**src/rtl/multi_clken_gen.sv**
```systemverilog
// Multi-channel programmable clock-enable generator: per-channel divide/phase
// counters on a single reference clock, gated by a lock FSM that waits for settle.
module multi_clken_gen #(
    parameter int NUM_CH      = 2,
    parameter int CNT_W       = 8,
    parameter int DEFAULT_DIV = 1,
    parameter int LOCK_CYCLES = 16
) (
    input  logic              refclk,
    input  logic              reset,
    input  logic [NUM_CH-1:0] ch_en,
    input  logic              sync_in,
    input  logic              cfg_we,
    input  logic [2:0]        cfg_ch,
    input  logic [CNT_W-1:0]  cfg_div,
    input  logic [CNT_W-1:0]  cfg_phase,
    output logic [NUM_CH-1:0] clken,
    output logic [NUM_CH-1:0] clk_sq,
    output logic              locked,
    output logic              cfg_err
);

    localparam int SET_W = (LOCK_CYCLES > 1) ? $clog2(LOCK_CYCLES) : 1;
    localparam logic [SET_W-1:0] SETTLE_LAST = SET_W'(LOCK_CYCLES - 1);
    localparam logic [2:0] NUM_CH_L = 3'(NUM_CH);

    typedef enum logic {SETTLE, LOCKED} lock_state_e;

    lock_state_e       state_q, state_d;
    logic [SET_W-1:0]  settle_q, settle_d;
    logic [CNT_W-1:0]  cnt_q   [NUM_CH];
    logic [CNT_W-1:0]  cnt_d   [NUM_CH];
    logic [CNT_W-1:0]  div_q   [NUM_CH];
    logic [CNT_W-1:0]  div_d   [NUM_CH];
    logic [CNT_W-1:0]  phase_q [NUM_CH];
    logic [CNT_W-1:0]  phase_d [NUM_CH];
    logic [NUM_CH-1:0] sq_q, sq_d;
    logic              err_q;
    logic              wr_valid;
    logic              cnt_clear;

    assign wr_valid  = cfg_we && (cfg_ch < NUM_CH_L);
    assign cnt_clear = wr_valid || sync_in;

    always_comb begin
        state_d  = state_q;
        settle_d = settle_q;
        case (state_q)
            SETTLE: begin
                if (wr_valid) begin
                    settle_d = '0;
                end else if (settle_q == SETTLE_LAST) begin
                    state_d  = LOCKED;
                    settle_d = '0;
                end else begin
                    settle_d = settle_q + SET_W'(1);
                end
            end
            LOCKED: begin
                if (wr_valid) begin
                    state_d  = SETTLE;
                    settle_d = '0;
                end
            end
            default: begin
                state_d  = SETTLE;
                settle_d = '0;
            end
        endcase
    end

    // Square wave is computed from next-state values so it lines up with cnt_q.
    always_comb begin
        for (int i = 0; i < NUM_CH; i++) begin
            div_d[i]   = div_q[i];
            phase_d[i] = phase_q[i];
            cnt_d[i]   = cnt_q[i];
            if (wr_valid && (cfg_ch == 3'(i))) begin
                div_d[i]   = cfg_div;
                phase_d[i] = (cfg_phase > cfg_div) ? cfg_div : cfg_phase;
            end
            if (cnt_clear) begin
                cnt_d[i] = '0;
            end else if (ch_en[i]) begin
                cnt_d[i] = (cnt_q[i] == div_q[i]) ? '0 : cnt_q[i] + CNT_W'(1);
            end
            sq_d[i] = (state_d == LOCKED) &&
                      ({1'b0, cnt_d[i]} < ({1'b0, div_d[i] >> 1} + (CNT_W+1)'(1)));
        end
    end

    always_ff @(posedge refclk) begin
        if (reset) begin
            state_q  <= SETTLE;
            settle_q <= '0;
            sq_q     <= '0;
            err_q    <= 1'b0;
            for (int i = 0; i < NUM_CH; i++) begin
                cnt_q[i]   <= '0;
                div_q[i]   <= CNT_W'(DEFAULT_DIV);
                phase_q[i] <= '0;
            end
        end else begin
            state_q  <= state_d;
            settle_q <= settle_d;
            sq_q     <= sq_d;
            err_q    <= cfg_we && !wr_valid;
            for (int i = 0; i < NUM_CH; i++) begin
                cnt_q[i]   <= cnt_d[i];
                div_q[i]   <= div_d[i];
                phase_q[i] <= phase_d[i];
            end
        end
    end

    assign locked  = (state_q == LOCKED);
    assign clk_sq  = sq_q;
    assign cfg_err = err_q;

    always_comb begin
        for (int i = 0; i < NUM_CH; i++) begin
            clken[i] = locked && ch_en[i] && (cnt_q[i] == phase_q[i]);
        end
    end

endmodule

```
**config.mk**
```make
export PLATFORM = ihp-sg13g2
export DESIGN_NAME = multi_clken_gen
export DESIGN_NICKNAME = d
export VERILOG_FILES = /design/src/rtl/multi_clken_gen.sv
export SDC_FILE = /design/constraint.sdc
export NUM_CORES = 1
export LEC_CHECK = 0
export BUFFER_PORTS_ARGS = -buffer_cell sg13g2_buf_2
export CAP_MARGIN = 15
export CORE_MARGIN = 25
export CORE_UTILIZATION = 40
export CTS_BUF_LIST = sg13g2_buf_8
export CTS_CLUSTER_DIAMETER = 60
export CTS_CLUSTER_SIZE = 7
export DETAILED_ROUTE_END_ITERATION = 8
export SETUP_SLACK_MARGIN = 0.02
export SLEW_MARGIN = 20
export SYNTH_ARGS = -nofsm -noshare
export SYNTH_HDL_FRONTEND = slang
export SYNTH_SLANG_ARGS = --single-unit
```
**constraint.sdc**
```tcl
create_clock -name refclk -period 3.45 [get_ports refclk]
set_clock_uncertainty 0.15 [all_clocks]
set_input_delay 0.69 -clock refclk [delete_from_list [all_inputs] [get_ports refclk]]
set_output_delay 0.69 -clock refclk [all_outputs]
set_load 0.01 [all_outputs]
```
==> run_results.csv, run 1 <==
group,metric,value,unit
pwr,power.total,1.38,mW
grt,antenna_found_initial,0,
critical_path,crit_buf_inv,3,
grt,grtUsagemetal4,0.199,%
sta,timing.hold.ws,0.171,ns
clock_tree,cts_buffer_depth,2,
synth,postSynthCellCount,494,
critical_path,worstPathCellList,"buf_2 -> inv_1 -> nand3_1 -> buf_1 -> mux2_1 -> nand2_1 -> a21o_1 -> a221oi_1 -> a221oi_1 -> o21ai_1",
place,place_congestion,0.508,
synth,synth.mux.area_fraction,4.29,%
sta,rsz0062_at_grt,"no",
pwr,ir_worst_vdd,0.00134,V
layout,final_core_util,44.4,%
synth,synth_compound_gate_area_share,14.9,%
synth,ys_types,32,
clock_tree,cts_sinks,56,
layout,fin_nets,597,
min_path,min_path_type,"reg -> reg",
critical_path,start_kind,"input port",
die,die_y,184,µm
synth,synth_most_common_cell,"dfrbpq_1",
die,die_x,184,µm
grt,grt_first_pass_wirelength,23900,µm
synth,synth_seq_cells,56,
synth,synth-seq-area-share,38.2,%
grt,first_global_vias,3676,
grt,grt_overflow,0,
grt,use_metal3,10.0,%
die,io_pins,31,
die,core-area,17700,µm²
drt,drc,0,
critical_path,worstPathArrival,2.25,ns
critical_path,crit_top_cell,"a221oi_1",
die,rows,35,
critical_path,endpoint_kind,"register",
synth,syn_area,7190,µm²
clock_tree,holdBufCountCts,0,
drt,wire_per_inst,26.5,µm
sta,relSlewSlack,86.9,%
sta,fin_crit_sh,68.2,%
layout,nFillCells,1122,
clock_tree,clk_latency,0.18,ns
critical_path,crit_family,"compound AO/OA/AOI/OAI gates",
clock_tree,clkSlewWorstSetupHoldPaths,0.03,ns
critical_path,critPathMaxStageDelay,0.31,ns
layout,multi_input_area,3890,µm²
clock_tree,cts_tree,"done",
grt,grt_max_degree,9,
layout,n_antenna_cell,0,
sta,finalHoldViolCount,0,
sta,finalCriticalPeriod,2.35,ns
synth,synth_area_leaders,"dfrbpq_1, xor2_1, a21oi_1, o21ai_1, xnor2_1",
layout,syn_to_final_growth,9.12,%
synth,yosys_warnings,1,
synth,synth_comb_area_leader,"simple AND/OR/NAND/NOR gates",
synth,synth_top_area_cell,"dfrbpq_1",
die,start_util,40.7,%
synth,postSynthAreaPerCell,14.5,µm²
die,tap_cells,0,
place,dpl.hpwl,12000,µm
place,io_buffer_count,30,
run,drv_cap,0,
die,die_area,33900,µm²
drt,first_pass_iters,4,
grt,busiest_layer,"Metal2",
sta,worstMarginPinSlew,0.329,ns
drt,first_iter_violations,176,
synth,synth_ff_type,"dfrbpq_1",
grt,track_usage,6.16,%
synth,synth_common_cells,"dfrbpq_1, a21oi_1, o21ai_1",
critical_path,crit_path_max_fanout,8,
drt,num_vias,3543,
clock_tree,cts_made_buffers,9,
sta,timing.fmax,425,MHz
clock_tree,htree_levels,3,
drt,wl,15100,µm
drt,vias_per_cell,6.22,
clock_tree,ctsResizeCount,0,
critical_path,worstSetupPathType,"in -> reg",
pwr,p_per_area,176,nW/µm²
pwr,p_leak,633,nW
synth,synth_top_area_share,38.2,%
drt,antenna_left,0,
sta,finalSetupViolations,0,
critical_path,cp_slowest_cell,"nand3_1",
layout,drive_gt1_share,7.72,%
clock_tree,cts_setup_buffers,0,
sta,drv_slew,0,
layout,regArea,2740,µm²
synth,yosys.area_share.simple,22.4,%
sta,drv_fanout,0,
run_status,outcome,"complete, no violations",
synth,synth_xor_area_share,12.5,%
grt,gr-usage-metal2,15.0,%
clock_tree,cts_root_buffer,"buf_8",
sta,fin_setup_tns,0,ns
critical_path,required,3.34,ns
==> power breakdown <==
group	total (mW)	internal, mW	switching, mW
Combinational	0.128	0.0493	0.0791
Clock	0.349	0.192	0.156
Sequential	0.902	0.893	0.00932
Total	1.38	1.13	0.244
==> worst paths after layout <==
check | cells after the start | slack, ns | startpoint | to
worst max-delay path | 10 | 1.10 | cfg_ch[0] | clk_sq[0]
worst min-delay path | 2 | 0.17 | phase_q[0][7] | phase_q[0][7]
worst max register to register | 9 | 1.61 | cnt_q[0][10] | clk_sq[1]
worst min register to register | 2 | 0.17 | phase_q[0][7] | phase_q[0][7]
==> state kept, by name, summed over array words and instances, names as in the netlist <==
| register | cells |
|---|---|
| cfg_err | 1 |
| clk_sq | 2 |
| cnt_q | 16 |
| div_q | 16 |
| locked | 1 |
| phase_q | 16 |
| settle_q | 4 |
==> cells in the final DEF, fill, tap and decap left out <==
cell type  synthesis  final
dfrbpq_1          56     56
tiehi              1     56
a21oi_1           46     46
o21ai_1           45     45
nor2_1            39     39
xor2_1            35     35
nand2_1           34     34
buf_2             15     30
inv_1             28     28
xnor2_1           27     27
nor3_1            23     23
buf_1             20     23
mux2_1            17     17
nand4_1           16     16
nand3_1           16     16
and2_1            13     13
nor4_1             9      9
buf_8              3      9
nor2b_1            8      8
a21o_1             7      7
a221oi_1           7      7
and3_1             5      5
a22oi_1            5      5
nand2b_1           4      4
and4_1             3      3
or2_1              3      3
nor3_2             2      2
nor2_2             1      1
nand2_2            1      1
nor4_2             1      1
or4_1              1      1
==> cell families (layout without fill, tap and decap cells) <==
| group | after synthesis | in the layout |
|---|---|---|
| AOI/OAI and AO/OA | 110 | 110 |
| xor gates and xnor gates | 62 | 62 |
| buffers and inverters | 69 | 90 |
| DFF | 56 | 56 |
| muxes | 17 | 17 |
| other | 1 | 56 |
| and+or+nand+nor | 179 | 179 |
==> routing by layer <==
layer	vias up	routed length, µm
Metal1	1832	-
Metal2	1627	7500
Metal3	84	7050
Metal4	0	537
Metal5	-	0
==> area by class of cell <==
class | instances | share of cell area [%]
multi-input combinational | 368 | 49.6
sequential | 56 | 35.0
timing repair buffer | 53 | 5.60
tie | 56 | 5.18
clock buffer | 9 | 2.71
inverter | 28 | 1.94
==> per-stage QoR <==
stage                     instances  area, µm²  setup WS (ns)
after floorplan                 549       7580           1.41
after global placement          561       7630           1.02
after detailed placement        561       7630          0.963
after CTS                       570       7840           1.15
after global routing            570       7840           1.02
final                           570       7840           1.10
==> worst register-to-register path, stage delays in order, from the launching register on <==
cell	delay, ns
dfrbpq_1	0.25
xor2_1	0.13
nor4_1	0.17
nand4_1	0.23
nand2_1	0.18
buf_1	0.18
o21ai_1	0.11
nand4_1	0.07
nand3_1	0.13
a21oi_1	0.11
(Power assumes the default switching activity.)
==> run 2, diff against run 1 <==
==> constraint.sdc (replaced) <==
create_clock -name refclk -period 2.3 [get_ports refclk]
set_clock_uncertainty 0.15 [all_clocks]
set_input_delay 0.46 -clock refclk [delete_from_list [all_inputs] [get_ports refclk]]
set_output_delay 0.46 -clock refclk [all_outputs]
set_load 0.01 [all_outputs]
==> run 2 against run 1 <==
Against the previous run:
- combinational power is 49% higher
- final cell count is 0.18% higher
- flip-flop and latch count stayed put
- sequential share of layout area hardly changed
- largest cell class unchanged
- core utilization hardly changed
- critical endpoint unchanged
- hold slack better by 0.0032 ns
- critical path depth stayed put
- first-iteration DRC count is 23% higher
==> run_results.csv, run 2 (synthesized netlist as in run 1, its figures left out) <==
group,metric,value,unit
min_path,min_path_type,"reg -> reg",
place,io_buffer_count,30,
clock_tree,clk_latency,0.18,ns
layout,multi_input_area,3890,µm²
sta,fin_crit_sh,84.6,%
sta,fin_setup_tns,0,ns
clock_tree,clkSlewWorstSetupHoldPaths,0.03,ns
grt,antenna_found_initial,0,
critical_path,worstPathArrival,1.85,ns
drt,antenna_left,0,
clock_tree,htree_levels,3,
grt,track_usage,6.24,%
critical_path,endpoint_kind,"register",
critical_path,start_kind,"input port",
grt,grt_max_degree,9,
drt,drc,0,
die,core-area,17700,µm²
drt,first_pass_iters,4,
sta,timing.fmax,514,MHz
grt,first_global_vias,3651,
clock_tree,cts_tree,"done",
place,dpl.hpwl,12200,µm
die,die_y,184,µm
critical_path,required,2.20,ns
layout,mostFrequentLayoutCells,"dfrbpq_1, tiehi, a21oi_1, o21ai_1, nor2_1",
die,io_pins,31,
drt,metal4_wirelength,578,µm
sta,finalHoldViolCount,0,
grt,grt_first_pass_wirelength,24200,µm
clock_tree,cts_setup_buffers,0,
die,tap_cells,0,
die,start_util,40.7,%
clock_tree,cts_made_buffers,9,
sta,finalSetupViolations,0,
pwr,sw_frac_of_total,18.0,%
die,die_x,184,µm
critical_path,worstSetupPathType,"in -> reg",
clock_tree,cts_root_buffer,"buf_8",
drt,wirelength_metal2,7480,µm
layout,top_regs,"cnt_q (16), div_q (16), phase_q (16)",
place,place_congestion,0.515,
critical_path,crit_path_max_fanout,8,
die,die_area,33900,µm²
layout,fin_nets,598,
pwr,intPower,1.70,mW
drt,wl_metal3,7020,µm
die,rows,35,
sta,relSlewSlack,87.4,%
sta,finalCriticalPeriod,1.95,ns
clock_tree,cts_sinks,56,
run_status,outcome,"complete, no violations",
pwr,switchingPower,373,µW
drt,wl,15100,µm
pwr,pwr-share-comb,9.2,%
pwr,p_leak,635,nW
drt,vias_per_cell,6.26,
sta,drv_fanout,0,
pwr,ir_worst_vdd,0.00415,V
clock_tree,holdBufCountCts,0,
grt,grt_overflow,0,
clock_tree,cts_buffer_depth,2,
sta,rsz0062_at_grt,"no",
layout,nFillCells,1113,
layout,drive_gt1_share,7.71,%
layout,n_antenna_cell,0,
sta,worstMarginPinSlew,0.316,ns
drt,first_iter_violations,216,
layout,syn_to_final_growth,9.22,%
pwr,p_per_area,264,nW/µm²
run,drv_cap,0,
clock_tree,ctsResizeCount,0,
drt,wire_per_inst,26.5,µm
layout,regArea,2740,µm²
place,place_ws,0.193,ns
pwr,seqPwrFrac,65.2,%
sta,fin_ws,0.353,ns
sta,drv_slew,0,
pwr,pwr-share-clk,25.6,%
drt,num_vias,3577,
-- run 2: cell count changes in the layout (fill, tap and decap cells not counted), sizes merged --
cell | before | now
buf | 62 | 63
-- run 2: final timing paths --
check                     from     endpoint  depth (start not counted)  slack, ns
hold / removal     settle_q[0]  settle_q[0]                          2       0.17
setup / recovery     cfg_ch[0]    clk_sq[0]                         10       0.35
setup reg to reg  cnt_q[0][10]    clk_sq[1]                          9       0.60
hold reg to reg    settle_q[0]  settle_q[0]                          2       0.17
-- run 2: layer usage --
| layer | share of wire, % | global-route usage (%) |
|---|---|---|
| Metal4 | 3.8 | 0.0797 |
| Metal3 | 46 | 10.1 |
| Metal2 | 49 | 15.3 |
| Metal5 | 0.26 | 0 |
-- run 2: through the flow --
stage / power, mW / util, % / instances / cell area, µm² / hold WS, ns
6_report: 2.08 / 44.5 / 571 / 7850 / 0.174
5_1_grt: 2.15 / 44.5 / 571 / 7850 / 0.196
4_1_cts: 2.09 / 44.5 / 571 / 7850 / 0.178
3_5_place_dp: 1.55 / 43.2 / 562 / 7640 / 0.168
3_3_place_gp: 1.55 / 43.2 / 562 / 7640 / 0.156
2_1_floorplan: 1.50 / - / 549 / 7580 / 0.143
-- run 2: cell type report --
type                    instances  share of cell area [%]
inverters                      28                    1.94
tie cells                      56                    5.18
repair buffers                 54                    5.69
multi-input cells             368                    49.5
flip-flops and latches         56                    35.0
clock buffers                   9                    2.71
-- run 2: power groups by stage --
| stage | clock network [mW] | registers, mW | logic [mW] |
|---|---|---|---|
| after CTS | 0.548 | 1.35 | 0.189 |
| final | 0.531 | 1.35 | 0.191 |
| after global placement | 0 | 1.37 | 0.183 |
| after floorplan | 0 | 1.36 | 0.144 |
| after global routing | 0.582 | 1.35 | 0.214 |
| after detailed placement | 0 | 1.37 | 0.188 |
-- run 2: worst max-delay path, stage by stage --
cell and delay [ns]:
buf_2 0.09, inv_1 0.10, nand3_1 0.18, buf_1 0.21, mux2_1 0.23, a221oi_1 0.16
o21ai_1 0.09, o21ai_1 0.11, a221oi_1 0.10, o21ai_1 0.11
==> run 3, diff against run 2 <==
--- a/config.mk
+++ b/config.mk
@@ -5,6 +5,7 @@
 export SDC_FILE = /design/constraint.sdc
 export NUM_CORES = 1
 export LEC_CHECK = 0
+export ABC_AREA = 1
 export BUFFER_PORTS_ARGS = -buffer_cell sg13g2_buf_2
 export CAP_MARGIN = 15
 export CORE_MARGIN = 25
==> constraint.sdc (replaced) <==
create_clock -name refclk -period 1.7 [get_ports refclk]
set_clock_uncertainty 0.15 [all_clocks]
set_input_delay 0.34 -clock refclk [delete_from_list [all_inputs] [get_ports refclk]]
set_output_delay 0.34 -clock refclk [all_outputs]
set_load 0.01 [all_outputs]
==> run 3 against run 2 <==
Against the previous run:
- the run now ends with negative setup slack unresolved
- first-iteration DRC count down 14%
- cell area increased by 6.1%
- hold slack got worse by 0.024 ns
- critical path depth grew 5
- count of clock-buffer cells in the layout stayed put
==> run_results.csv, run 3 <==
group,metric,value,unit
layout,n_antenna_cell,0,
die,die_area,30800,µm²
layout,fin_nets,705,
pwr,ir_worst_vdd,0.00391,V
layout,drive_gt1_share,12.7,%
drt,wire_per_inst,20.0,µm
die,start_util,41.7,%
drt,wl_metal3,5430,µm
layout,top_regs,"cnt_q (16), div_q (16), phase_q (16)",
synth,postSynthAreaPerCell,13.4,µm²
grt,grt_overflow,0,
drt,num_vias,3446,
drt,drc,0,
drt,top_layer,"Metal5",
sta,timing.hold.ws,0.150,ns
synth,synth_compound_gate_area_share,13.3,%
clock_tree,cts_buffer_depth,2,
synth,postSynthCellCount,470,
synth,synth_top_area_cell,"dfrbpq_1",
place,io_buffer_count,30,
synth,synth_seq_cells,56,
min_path,min_path_type,"reg -> reg",
place,place_congestion,0.464,
sta,fin_crit_sh,102,%
synth,synth.mux.area_fraction,0,%
critical_path,reg2reg_from,"cnt_q[0][13]",
synth,synth-seq-area-share,43.6,%
sta,finalCriticalPeriod,1.73,ns
grt,first_global_vias,3465,
layout,regArea,2750,µm²
clock_tree,cts_tree,"done",
synth,yosys.area_share.simple,26.8,%
run_status,outcome,"finished with violations",
run,drv_cap,0,
place,place_ws,-0.259,ns
drt,first_pass_iters,4,
synth,synth_comb_area_leader,"simple AND/OR/NAND/NOR gates",
pwr,p_per_area,342,nW/µm²
drt,antenna_left,0,
critical_path,reg2reg_to,"clk_sq[1]",
place,numPlacedInstances,657,
critical_path,required,1.60,ns
pwr,pwr-share-comb,10.6,%
drt,wl,13500,µm
critical_path,rrSetupSlack,0.06,ns
sta,timing.fmax,577,MHz
grt,grt_first_pass_wirelength,21100,µm
die,die_x,175,µm
critical_path,crit_path_max_fanout,6,
pwr,p_leak,455,nW
critical_path,crit_start,"cfg_we",
synth,synth_common_cells,"nor2_1, inv_1, nand2_1",
die,io_pins,31,
clock_tree,clkSlewWorstSetupHoldPaths,0.03,ns
place,dpl.hpwl,10900,µm
synth,synth_ff_type,"dfrbpq_1",
grt,antenna_found_initial,0,
layout,final_common_cell,"buf_1",
critical_path,endpoint_kind,"register",
critical_path,r2r_cells,17,
drt,first_iter_violations,186,
pwr,sw_frac_of_total,17.7,%
critical_path,start_kind,"input port",
synth,synth_area_leaders,"dfrbpq_1, nor2_1, nand2_1, o21ai_1, inv_1",
sta,drv_slew,0,
pwr,intPower,2.34,mW
synth,syn_area,6290,µm²
pwr,power.total,2.84,mW
layout,nFillCells,892,
run_status,violations,"negative setup slack",
pwr,seqPwrFrac,64.4,%
sta,finalHoldViolCount,0,
synth,synth_most_common_cell,"nor2_1",
drt,wirelength_metal2,7790,µm
layout,mostFrequentLayoutCells,"buf_1, inv_1, nor2_1, nand2_1, tiehi",
pwr,pwr-share-clk,25.0,%
pwr,switchingPower,503,µW
sta,rsz0062_at_grt,"yes",
layout,syn_to_final_growth,32.3,%
synth,ys_types,30,
critical_path,worstPathArrival,1.64,ns
clock_tree,clk_latency,0.18,ns
drt,vias_per_cell,5.08,
synth,synth_xor_area_share,8.53,%
clock_tree,cts_root_buffer,"buf_8",
synth,yosys_warnings,1,
layout,multi_input_area,3160,µm²
drt,metal4_wirelength,289,µm
critical_path,worstSetupPathType,"in -> reg",
die,die_y,175,µm
sta,drv_fanout,0,
grt,track_usage,5.93,%
sta,worstMarginPinSlew,0.232,ns
clock_tree,cts_sinks,56,
layout,fin_cells,678,
die,rows,32,
sta,finalSetupViolations,2,
grt,grt_max_degree,9,
clock_tree,htree_levels,3,
critical_path,critPathCapture,"clk_sq[1]",
sta,fin_ws,-0.0320,ns
die,tap_cells,0,
clock_tree,cts_made_buffers,9,
layout,final_core_util,55.2,%
synth,synth_top_area_share,43.6,%
die,core-area,15100,µm²
sta,relSlewSlack,90.7,%
run 3: cell count changes in the layout (fill, tap and decap cells not counted), moves of 8 or more:
cell / previous run / this run
a21oi_1: 46 / 31
and2_1: 13 / 5
buf_1: 24 / 114
inv_1: 28 / 65
mux2_1: 17 / 0
nand2_1: 34 / 61
nand4_1: 16 / 5
nor2_1: 39 / 64
nor2_2: 1 / 11
nor3_1: 23 / 15
xor2_1: 35 / 15
run 3: final cells by class:
type | instances | area share [%]
flip-flops and latches | 56 | 33.0
clock buffers | 9 | 2.55
multi-input cells | 333 | 38.0
inverters | 67 | 4.55
repair buffers | 157 | 17.0
tie cells | 56 | 4.88
run 3: what timing repair did:
action,CTS,global route
pin swaps,6,24
setup buffers,6,6
setup endpoints to repair,5,20
gates resized for setup,9,32
hold buffers,0,0
gates cloned,0,0
run 3: kinds of logic after synthesis:
logic type,count (synthesis)
AND/OR/NAND/NOR,207
AO/OA/AOI/OAI,89
XOR/XNOR,37
other,1
flip-flops,56
buffers and inverters,80
run 3: layer usage:
metal   track usage (%)  vias up
Metal1                -     1911
Metal2             15.5     1476
Metal3             8.97       57
Metal4                0        2
Metal5                0        -
run 3: worst min path at each step:
stage,start,end,slack [ns],cells past startpoint
after floorplan,settle_q[2],settle_q[2],0.11,2
after detailed placement,settle_q[2],settle_q[2],0.13,2
after global placement,settle_q[2],settle_q[2],0.13,2
after CTS,settle_q[2],settle_q[2],0.14,2
after global routing,settle_q[3],settle_q[3],0.18,2
final,settle_q[2],settle_q[2],0.15,2
run 3: worst max-delay path: stages:
cell,delay (ns)
buf_16,0.05
inv_8,0.02
nor3_2,0.14
nand2_2,0.13
o21ai_1,0.17
nand2_2,0.09
nor2_2,0.06
nand3b_1,0.09
buf_4,0.10
xnor2_1,0.11
a22oi_1,0.10
nand2_1,0.07
nand2_1,0.04
nand2_1,0.05
a21oi_1,0.07
run 3: power by group through the flow:
stage	logic (mW)	clock network, mW	registers (mW)
floorplan	0.148	0	1.85
global placement	0.255	0	1.85
detailed placement	0.261	0	1.85
CTS	0.272	0.729	1.83
global route	0.338	0.781	1.83
finish	0.302	0.710	1.83
run 3: stage by stage:
stage                     area [µm²]  TNS, ns
after CTS                       8070  -0.0166
final                           8330  -0.0343
after floorplan                 6710  -0.0701
after global placement          7710    -1.71
after global routing            8330   -0.289
after detailed placement        7710    -2.85
